File: src/rtl/pipeline_hazard_ctrl_pkg.sv
`default_nettype none
// ============================================================================
//  Module   : pipeline_hazard_ctrl_pkg
//  Purpose  : Shared definitions for the pipeline sequencing controller:
//             controller state encoding, P3 operand-forward select codes,
//             ISA opcode field constants and the forward-select helper.
//  Ports    : none (package)
//  Revision : 1.0 - initial release
// ============================================================================
package pipeline_hazard_ctrl_pkg;

  typedef enum logic [1:0] {
    ST_IDLE   = 2'd0,
    ST_RUN    = 2'd1,
    ST_DRAIN  = 2'd2,
    ST_HALTED = 2'd3
  } state_e;

  // P3 ALU operand source selects
  localparam logic [1:0] FWD_REG = 2'd0;  // register file read in P2
  localparam logic [1:0] FWD_P4  = 2'd1;  // ALU result sitting in P4
  localparam logic [1:0] FWD_P5  = 2'd2;  // writeback value in P5

  // Opcode fields (op1 = IR[15:14], op3 = IR[3:0] for the system group)
  localparam logic [1:0] OP1_LD  = 2'b00;
  localparam logic [1:0] OP1_ST  = 2'b01;
  localparam logic [3:0] OP3_IN  = 4'b1100;
  localparam logic [3:0] OP3_OUT = 4'b1101;
  localparam logic [3:0] OP3_HLT = 4'b1111;

  // Forward select for one P3 source register. A load in P4 has no data
  // yet, so it never forwards; the younger P4 producer wins over P5.
  function automatic logic [1:0] fwd_sel(
    input logic [2:0] src,
    input logic       p4_valid,
    input logic       p4_wr_en,
    input logic       p4_is_load,
    input logic [2:0] p4_wr_addr,
    input logic       p5_valid,
    input logic       p5_wr_en,
    input logic [2:0] p5_wr_addr
  );
    if (p4_valid && p4_wr_en && !p4_is_load && (src == p4_wr_addr))
      return FWD_P4;
    else if (p5_valid && p5_wr_en && (src == p5_wr_addr))
      return FWD_P5;
    else
      return FWD_REG;
  endfunction

endpackage
`default_nettype wire

File: src/rtl/pipeline_hazard_ctrl_hazard_fwd_unit.sv
`default_nettype none
// ============================================================================
//  Module   : hazard_fwd_unit
//  Purpose  : Combinational load-use stall detection and P3 operand forward
//             select generation.
//  Ports    : p3_* - P3 source usage/registers
//             p4_* - P4 destination/write/load info
//             p5_* - P5 destination/write info
//             stall        - load-use hazard between P3 and a load in P4
//             fwd_a, fwd_b - operand source selects for ALU inputs A/B
//  Revision : 1.0 - initial release
// ============================================================================
module hazard_fwd_unit
  import pipeline_hazard_ctrl_pkg::*;
(
  input  logic       p3_valid,
  input  logic       p3_use_a,
  input  logic       p3_use_b,
  input  logic [2:0] p3_ra,
  input  logic [2:0] p3_rb,
  input  logic       p4_valid,
  input  logic       p4_wr_en,
  input  logic [2:0] p4_wr_addr,
  input  logic       p4_is_load,
  input  logic       p5_valid,
  input  logic       p5_wr_en,
  input  logic [2:0] p5_wr_addr,
  output logic       stall,
  output logic [1:0] fwd_a,
  output logic [1:0] fwd_b
);

  logic hit_a;
  logic hit_b;

  always_comb begin
    // Only real reads of the loaded register stall; forwarding below
    // ignores use flags because an unused select is harmless.
    hit_a = p3_use_a && (p3_ra == p4_wr_addr);
    hit_b = p3_use_b && (p3_rb == p4_wr_addr);
    stall = p3_valid && p4_valid && p4_is_load && p4_wr_en && (hit_a || hit_b);
    fwd_a = fwd_sel(p3_ra, p4_valid, p4_wr_en, p4_is_load, p4_wr_addr,
                    p5_valid, p5_wr_en, p5_wr_addr);
    fwd_b = fwd_sel(p3_rb, p4_valid, p4_wr_en, p4_is_load, p4_wr_addr,
                    p5_valid, p5_wr_en, p5_wr_addr);
  end

endmodule
`default_nettype wire

File: src/rtl/pipeline_hazard_ctrl.sv
`default_nettype none
// ============================================================================
//  Module   : pipeline_hazard_ctrl
//  Purpose  : Sequencing controller for the 5-stage pipeline. Owns run/halt
//             state and PC enable, stalls on load-use, selects P3 operand
//             forwarding, flushes P2/P3 on taken branch/HALT/pause and counts
//             retired instructions.
//  Ports    : clock, reset (sync, active-high); exec run/stop request level;
//             p3_*/p4_*/p5_* pipeline-register fields;
//             pc_en, pc_load, hold_p123, bubble_p4, flush_p2, flush_p3 stage
//             controls; fwd_a/fwd_b operand selects; running/halted status;
//             retired instruction count.
//  Revision : 1.0 - initial release
// ============================================================================
module pipeline_hazard_ctrl
  import pipeline_hazard_ctrl_pkg::*;
#(
  parameter int DRAIN_CYCLES = 2,
  parameter int CNT_W        = 16
) (
  input  logic             clock,
  input  logic             reset,
  input  logic             exec,
  input  logic             p3_valid,
  input  logic             p3_use_a,
  input  logic             p3_use_b,
  input  logic [2:0]       p3_ra,
  input  logic [2:0]       p3_rb,
  input  logic             p3_is_halt,
  input  logic             p3_br_taken,
  input  logic             p4_valid,
  input  logic             p4_wr_en,
  input  logic [2:0]       p4_wr_addr,
  input  logic             p4_is_load,
  input  logic             p5_valid,
  input  logic             p5_wr_en,
  input  logic [2:0]       p5_wr_addr,
  output logic             pc_en,
  output logic             pc_load,
  output logic             hold_p123,
  output logic             bubble_p4,
  output logic             flush_p2,
  output logic             flush_p3,
  output logic [1:0]       fwd_a,
  output logic [1:0]       fwd_b,
  output logic             running,
  output logic             halted,
  output logic [CNT_W-1:0] retired
);

  localparam int DW = (DRAIN_CYCLES > 1) ? $clog2(DRAIN_CYCLES) : 1;
  localparam logic [DW-1:0] DRAIN_LOAD = DW'(DRAIN_CYCLES - 1);

  state_e           state_q, state_d;
  logic [DW-1:0]    drain_cnt_q, drain_cnt_d;
  logic             exec_q, exec_d;
  logic [CNT_W-1:0] retired_q, retired_d;
  logic             exec_edge;
  logic             stall;

  hazard_fwd_unit u_hazard_fwd_unit (
    .p3_valid   (p3_valid),
    .p3_use_a   (p3_use_a),
    .p3_use_b   (p3_use_b),
    .p3_ra      (p3_ra),
    .p3_rb      (p3_rb),
    .p4_valid   (p4_valid),
    .p4_wr_en   (p4_wr_en),
    .p4_wr_addr (p4_wr_addr),
    .p4_is_load (p4_is_load),
    .p5_valid   (p5_valid),
    .p5_wr_en   (p5_wr_en),
    .p5_wr_addr (p5_wr_addr),
    .stall      (stall),
    .fwd_a      (fwd_a),
    .fwd_b      (fwd_b)
  );

  always_ff @(posedge clock) begin
    if (reset) begin
      state_q     <= ST_IDLE;
      drain_cnt_q <= '0;
      exec_q      <= 1'b0;
      retired_q   <= '0;
    end else begin
      state_q     <= state_d;
      drain_cnt_q <= drain_cnt_d;
      exec_q      <= exec_d;
      retired_q   <= retired_d;
    end
  end

  always_comb begin
    exec_d    = exec;
    exec_edge = exec && !exec_q;
    retired_d = retired_q + CNT_W'(p5_valid);

    state_d     = state_q;
    drain_cnt_d = drain_cnt_q;
    pc_en       = 1'b0;
    pc_load     = 1'b0;
    hold_p123   = 1'b0;
    bubble_p4   = 1'b0;
    flush_p2    = 1'b0;
    flush_p3    = 1'b0;

    case (state_q)
      ST_IDLE, ST_HALTED: begin
        // Pipeline kept empty while stopped; PC is untouched so a resume
        // after HALTED continues at the next fetch.
        flush_p2 = 1'b1;
        flush_p3 = 1'b1;
        if (exec_edge) state_d = ST_RUN;
      end

      ST_RUN: begin
        if (stall) begin
          // The stall owns this cycle; a branch in P3 is held and acts once
          // the load reaches P5. An exec edge landing here is not acted on.
          hold_p123 = 1'b1;
          bubble_p4 = 1'b1;
        end else if (p3_valid && p3_is_halt) begin
          flush_p2    = 1'b1;
          flush_p3    = 1'b1;
          drain_cnt_d = DRAIN_LOAD;
          state_d     = ST_DRAIN;
        end else if (p3_valid && p3_br_taken) begin
          pc_load  = 1'b1;
          flush_p2 = 1'b1;
          flush_p3 = 1'b1;
        end else if (exec_edge) begin
          // Pause: the flushed P2/P3 instructions are refetched on resume.
          flush_p2    = 1'b1;
          flush_p3    = 1'b1;
          drain_cnt_d = DRAIN_LOAD;
          state_d     = ST_DRAIN;
        end else begin
          pc_en = 1'b1;
        end
      end

      ST_DRAIN: begin
        // Let P4 and P5 retire; exec edges are deliberately ignored here.
        flush_p2 = 1'b1;
        flush_p3 = 1'b1;
        if (drain_cnt_q == '0) state_d = ST_HALTED;
        else                   drain_cnt_d = drain_cnt_q - 1'b1;
      end

      default: state_d = ST_IDLE;
    endcase
  end

  assign running = (state_q == ST_RUN);
  assign halted  = (state_q == ST_HALTED);
  assign retired = retired_q;

endmodule
`default_nettype wire

File: config.mk
export PLATFORM = asap7
export DESIGN_NAME = pipeline_hazard_ctrl
export DESIGN_NICKNAME = d
export VERILOG_FILES = /design/src/rtl/pipeline_hazard_ctrl_pkg.sv /design/src/rtl/pipeline_hazard_ctrl_hazard_fwd_unit.sv /design/src/rtl/pipeline_hazard_ctrl.sv
export SDC_FILE = /design/constraint.sdc
export NUM_CORES = 1
export LEC_CHECK = 0
export ABC_CLOCK_PERIOD_IN_PS = 230
export CAP_MARGIN = 20
export CORE_MARGIN = 2
export CORE_UTILIZATION = 62
export CORNER = BC
export CTS_CLUSTER_DIAMETER = 15
export DETAILED_ROUTE_END_ITERATION = 12
export DONT_BUFFER_PORTS = 1
export PLACE_DENSITY = 0.84
export SLEW_MARGIN = 20
export SYNTH_ARGS = -nofsm -noshare
export SYNTH_HDL_FRONTEND = slang
export SYNTH_SLANG_ARGS = --single-unit
File: constraint.sdc
# times in ps, capacitances in fF
create_clock -name clock -period 230 [get_ports clock]
set_input_delay 46 -clock clock [delete_from_list [all_inputs] [get_ports clock]]
set_output_delay 46 -clock clock [all_outputs]
set_load 1 [all_outputs]
==> flow_metrics.tcl, run 1 <==
set metrics [dict create \
    status "finished, final reports clean" \
    drt-wirelength-per-cell_um 1.983 \
    n_antenna_cell 0 \
    highest_layer "M5" \
    place.gp.congestion 0.5705 \
    setup_viol 0 \
    hold_viol 0 \
    hp-class "in -> reg" \
    vdd_drop_max_uv 7279 \
    cts_max_level 1 \
    worstSetupPathType "reg -> out" \
    wl_m2_um 99 \
    cts_tree "done" \
    port_buffers 0 \
    fp.dieArea_um2 86.66 \
    grt_pass1_wl_um 570 \
    crit_chain "INVx1, NAND2x1, OR4x1, OA21x2" \
    worst_slack_ps 23.48 \
    cts_buffer_depth 2 \
    fillerInstances 157 \
    wl_m4_um 72 \
    cts_buffers 3 \
    layout_commonest_cell "INVx1" \
    wl_m3_um 160 \
    synthCells 142 \
    cts_root_buffer "BUFx2" \
    crit_buf_inv 1 \
    hold_slack_ps 3.738 \
    design_area_um2 18.68 \
    finalCritPeriodShare 0.8979 \
    fin_crit_ps 206.5 \
    initial_utilization 0.6506 \
    syn2layout_area_growth_pct 6.842 \
    critPathMaxStageDelay_ps 45 \
    synth_seq_cells 20 \
    nets 170 \
    grt_max_degree 17 \
    cts_setup_buffers 0 \
    viasPerCell 6.602 \
    postCtsHoldBufs 0 \
    p_leak_nw 12.03 \
    fmax_mhz 4842 \
    rsz0062_at_grt "no" \
    dpl_cell_area_um2 18.46 \
    drtIter0Drc 8 \
    synth_area_per_cell_um2 0.1231 \
    place_worst_setup_slack_ps 34.67 \
    crit_slowest_cell "DFFHQNx1" \
    tns_ps 0 \
    final_cell_mix "25 x INVx1, 20 x DFFHQNx1, 18 x XNOR2x2, 12 x AND2x2, 9 x AND3x1" \
    start_kind "flop" \
    seq_area_frac_synth 0.3336 \
    track_usage 0.05041 \
    clock_sinks 20 \
    postRouteAntennaNets 0 \
    cp.required_ps 184 \
    cp_max_fo 4 \
    worstSetupEndpointType "output port" \
    drive_above_1_share 0.3147 \
    grt_pass1_vias 1224 \
    cts_resized 0 \
    cp_top_family "simple AND/OR/NAND/NOR gates" \
    clock_latency_ps 33 \
    finalMaxSlewViolations 0 \
    arrival_ps 161 \
    synthDistinctLibCells 25 \
    synth_area_um2 17.48 \
    drt_first_pass_iters 4 \
    route.detailed.drc 0 \
    io_pins 53 \
    vias 1195 \
    std_cell_rows 19 \
    dieHeight_um 9.309 \
    wl_um 359 \
    slew_headroom 0.7412 \
    pwr_density_cell_mw_per_mm2 12660 \
    place_hpwl_um 312.6 \
    max_slew.worst_pin.slew_ps 82.81 \
    skew_ps 2.413 \
    yosysWarnings 1 \
    coreArea_um2 26.87 \
    grt_overflow 0 \
    syn_nets 167 \
    max_cap_viol_count 0 \
    clk_pin_slew_ps 23 \
    die_w_um 9.309 \
]
[worst register-to-register path, stage by stage (launching register included)]
cell      delay, ps
DFFHQNx1         49
OR3x1            25
OR5x2            47
OR3x2            31
OR4x1            30
OAI21x1           7
[where the power goes]
group | total, mW | switching, mW | internal, mW
clock network | 0.0555 | 0.0376 | 0.0179
registers | 0.139 | 0.00398 | 0.135
logic | 0.0417 | 0.0171 | 0.0246
total | 0.236 | 0.0586 | 0.178
[cells by family (layout without fill, tap and decap cells)]
group,Yosys count,in the layout,share of synthesized area
compound gates,15,15,0.09091
xor+xnor,19,19,0.1751
buf+inv,30,31,0.08340
flops,20,20,0.3336
simple gates,58,58,0.3169
[worst paths after layout]
| kind | from | to | slack, ps | cells after the start |
|---|---|---|---|---|
| worst max-delay path | state_q[0] | flush_p3 | 23 | 4 |
| worst min-delay path | reset | drain_cnt_q | 4 | 1 |
| worst max register to register | retired[3] | retired[9] | 33 | 5 |
| worst min register to register | retired[13] | retired[13] | 40 | 1 |
[flip-flops by register name, summed over array words and instances (netlist names)]
register and cells:
drain_cnt_q 1, exec_q 1, retired 16, state_q 2
[cells in the mapped netlist, drive strengths merged]
| cell | number | area [um2] |
|---|---|---|
| XNOR2 | 19 | 3.062 |
| OA21 | 1 | 0.1021 |
| AND4 | 5 | 0.5103 |
| BUF | 4 | 0.3062 |
| INV | 26 | 1.152 |
| AO21 | 5 | 0.4374 |
| AOI21 | 3 | 0.3499 |
| NAND2 | 6 | 0.5249 |
| AND2 | 13 | 1.196 |
| AND5 | 3 | 0.3499 |
| AND3 | 9 | 0.7873 |
| OAI21 | 5 | 0.5832 |
| DFFHQN | 20 | 5.832 |
| OR5 | 5 | 0.5978 |
| NOR2 | 5 | 0.4374 |
| OA211 | 1 | 0.1166 |
| OR4 | 5 | 0.5103 |
| OR3 | 3 | 0.2770 |
| OR2 | 4 | 0.3499 |
[through the flow]
| stage | std cells | power (mW) | util |
|---|---|---|---|
| 2_1_floorplan | 142 | 0.1837 | - |
| 3_3_place_gp | 178 | 0.1853 | 0.6869 |
| 3_5_place_dp | 178 | 0.1862 | 0.6869 |
| 4_1_cts | 181 | 0.2376 | 0.6951 |
| 5_1_grt | 181 | 0.2424 | 0.6951 |
| 6_report | 181 | 0.2364 | 0.6951 |
[layout make-up]
| type | count | area [um2] | area share |
|---|---|---|---|
| clock buffers | 3 | 0.2187 | 0.01171 |
| inverters | 26 | 1.152 | 0.06167 |
| multi-input cells | 92 | 10.19 | 0.5457 |
| flip-flops and latches | 20 | 5.832 | 0.3123 |
| well taps | 38 | 1.108 | 0.05933 |
| repair buffers | 2 | 0.1750 | 0.009368 |
[layer usage]
layer / vias to the layer above / GRT usage
M7: - / 0
M6: 0 / 0
M5: 0 / 0.02434
M4: 36 / 0.05086
M3: 95 / 0.1001
M2: 596 / 0.07394
M1: 468 / -
No activity file was read; power rests on OpenSTA's default activity.
==> run 2: changes to the inputs <==
- ABC_AREA: default -> 1
- CTS_BUF_LIST: default -> BUFx16f_ASAP7_75t_R
==> flow_metrics.tcl, run 2 <==
set metrics [dict create \
    port_buffers 0 \
    fillerInstances 185 \
    synth_area_leaders "DFFHQNx1 27%, XOR2x2 7.5%, AND3x1 7.0%" \
    hold_viol 0 \
    instances_no_fill 228 \
    vdd_drop_max_uv 15230 \
    std_cell_rows 21 \
    finalCritPeriodShare 0.9776 \
    track_usage 0.05135 \
    status "finished, final reports clean" \
    p_leak_nw 15.18 \
    hold_slack_ps 11.63 \
    regArea_um2 5.832 \
    power.total_mw 0.5202 \
    intPower_mw 0.3611 \
    cp.required_ps 184 \
    coreArea_um2 32.76 \
    largest_reg_flops 16 \
    cts_buffer_depth 2 \
    synthSimpleGateAreaFrac 0.3686 \
    swShare 0.3058 \
    finalMaxSlewViolations 0 \
    clock_sinks 20 \
    fp.dieArea_um2 97.40 \
    critPathMaxStageDelay_ps 41 \
    skew_ps 0.8927 \
    synth_seq_cells 20 \
    grt_pass1_wl_um 666 \
    p_clk_frac 0.323 \
    dieHeight_um 9.869 \
    synth_area_leader_cell "DFFHQNx1" \
    clk_pin_slew_ps 8 \
    power_frac_seq 0.306 \
    route.detailed.drc 0 \
    r2r_cells 11 \
    postRouteAntennaNets 0 \
    max_slew.worst_pin.slew_ps 60.19 \
    cts_root_buffer "BUFx16f" \
    cp_top_family "compound AO/OA/AOI/OAI gates" \
    drive_above_1_share 0.2903 \
    seq_area_frac_synth 0.2730 \
    place_worst_setup_slack_ps 15.66 \
    crit_slowest_cell "DFFHQNx1" \
    crit_chain "INVx2, NOR2x2, INVx3, AOI21x1, OA21x2, INVx2, AO21x1, OA21x2" \
    final_cell_mix "29 x INVx1, 20 x DFFHQNx1, 17 x AND3x1, 15 x NAND2x1, 13 x NOR2x1" \
    synthAdderAreaFrac 0 \
    worst_slack_ps 5.155 \
    drt-wirelength-per-cell_um 1.811 \
    arrival_ps 179 \
    grt_max_degree 13 \
    tns_ps 0 \
    synth_most_common_cell "INVx1" \
    p_sw_mw 0.1591 \
    ys_async_sr_fraction 0 \
    holdCritStartpoint "reset" \
    synth_compound_area_frac 0.1392 \
    slew_headroom 0.8119 \
    max_cap_viol_count 0 \
    reg2reg_slack_ps 35 \
    cts_max_level 1 \
    place_hpwl_um 359.7 \
    fmax_mhz 4448 \
    die_w_um 9.869 \
    crit_buf_inv 3 \
    synthFlopType "DFFHQNx1" \
    clock_latency_ps 28 \
    yosys.area.top_type_share 0.2730 \
    drt_first_pass_iters 2 \
    setup_viol 0 \
    place.gp.congestion 0.5046 \
    dp_cells 219 \
    synth_xor_area_frac 0.1201 \
    rsz0062_at_grt "yes" \
    worstSetupPathType "reg -> out" \
    yosys-top-cells-count "30 x INVx1, 20 x DFFHQNx1, 17 x AND3x1, 15 x NAND2x1, 13 x NOR2x1" \
    grt_pass1_vias 1471 \
    synthCells 180 \
    worstSetupEndpointType "output port" \
    multi_input_area_um2 13.41 \
    combPwrFrac 0.371 \
    nets 213 \
    n_antenna_cell 0 \
    initial_utilization 0.6520 \
    fin_crit_ps 224.8 \
    start_kind "flop" \
    synth_comb_area_leader "simple AND/OR/NAND/NOR gates" \
    hold_depth 1 \
    cp_max_fo 5 \
    layout_commonest_cell "INVx1" \
    hold_end "retired[15]" \
    syn_nets 205 \
    r2r-end "state_q[1]" \
    viasPerCell 6.399 \
    pwr_density_cell_mw_per_mm2 21780 \
    syn2layout_area_growth_pct 11.81 \
    r2r_start "state_q[1]" \
    synth_area_um2 21.36 \
    wl_um 413 \
    grt_overflow 0 \
    io_pins 53 \
    synthDistinctLibCells 22 \
    hp-class "in -> reg" \
    yosysWarnings 1 \
    cts_tree "done" \
    cts_buffers 3 \
    drtIter0Drc 15 \
    synth_area_per_cell_um2 0.1187 \
    vias 1459 \
]
[run 2: changes by cell type after synthesis, moves of 5 or more]
cell     previous run  this run
AND2x2             12         2
AND3x1              9        17
AOI21x1             3        11
INVx1              25        30
NAND2x1             6        15
NAND2x2             0         5
NAND3x1             0         6
NOR2x1              5        13
NOR2x2              0         5
OA21x2              1         6
XNOR2x2            18         6
XOR2x2              0        10
[run 2: final cells by class]
type / count / share of cell area
repair buffers: 7 / 0.02564
clock buffers: 3 / 0.04029
well taps: 42 / 0.05128
multi-input cells: 118 / 0.5617
inverters: 38 / 0.07692
flip-flops and latches: 20 / 0.2442
[run 2: through the flow]
stage            util  cell area [um2]
2_1_floorplan       -            21.36
3_3_place_gp   0.6831            22.38
3_5_place_dp   0.6831            22.38
4_1_cts        0.7205            23.61
5_1_grt        0.7290            23.88
6_report       0.7290            23.88
[run 2: power by group through the flow]
stage               Clock, mW  Sequential (mW)  Combinational (mW)
finish                  0.168            0.159               0.193
floorplan                   0            0.167               0.149
detailed placement          0            0.164               0.166
global placement            0            0.163               0.163
global route            0.174            0.159               0.201
CTS                     0.169            0.159               0.181
[run 2: metal layers]
metal  wire length [um]  GRT usage  vias to the layer above
M1                    -          -                      581
M2                  127    0.08766                      722
M3                  199     0.1101                      113
M4                   41    0.02787                       43
M5                   44    0.02459                        0
M6                    0          0                        0
M7                    0          0                        -
[run 2: worst max path at each step]
stage	depth (start not counted)	from	end
finish	8	state_q[1]	flush_p2
global route	8	state_q[1]	flush_p3
CTS	8	state_q[1]	flush_p2
detailed placement	8	state_q[1]	flush_p2
global placement	8	state_q[1]	flush_p3
floorplan	9	state_q[1]	flush_p3
[run 2: cell families after synthesis]
group,Yosys count
and+or+nand+nor,75
buffers and inverters,42
AOI/OAI and AO/OA,27
DFF,20
xor gates and xnor gates,16
[run 2: timing repair]
item,4_1_cts,5_1_grt
gates resized for setup,0,1
cloned,0,0
setup buffers,3,3
pin swaps,0,0
setup endpoints to repair,3,2
hold buffers,0,0
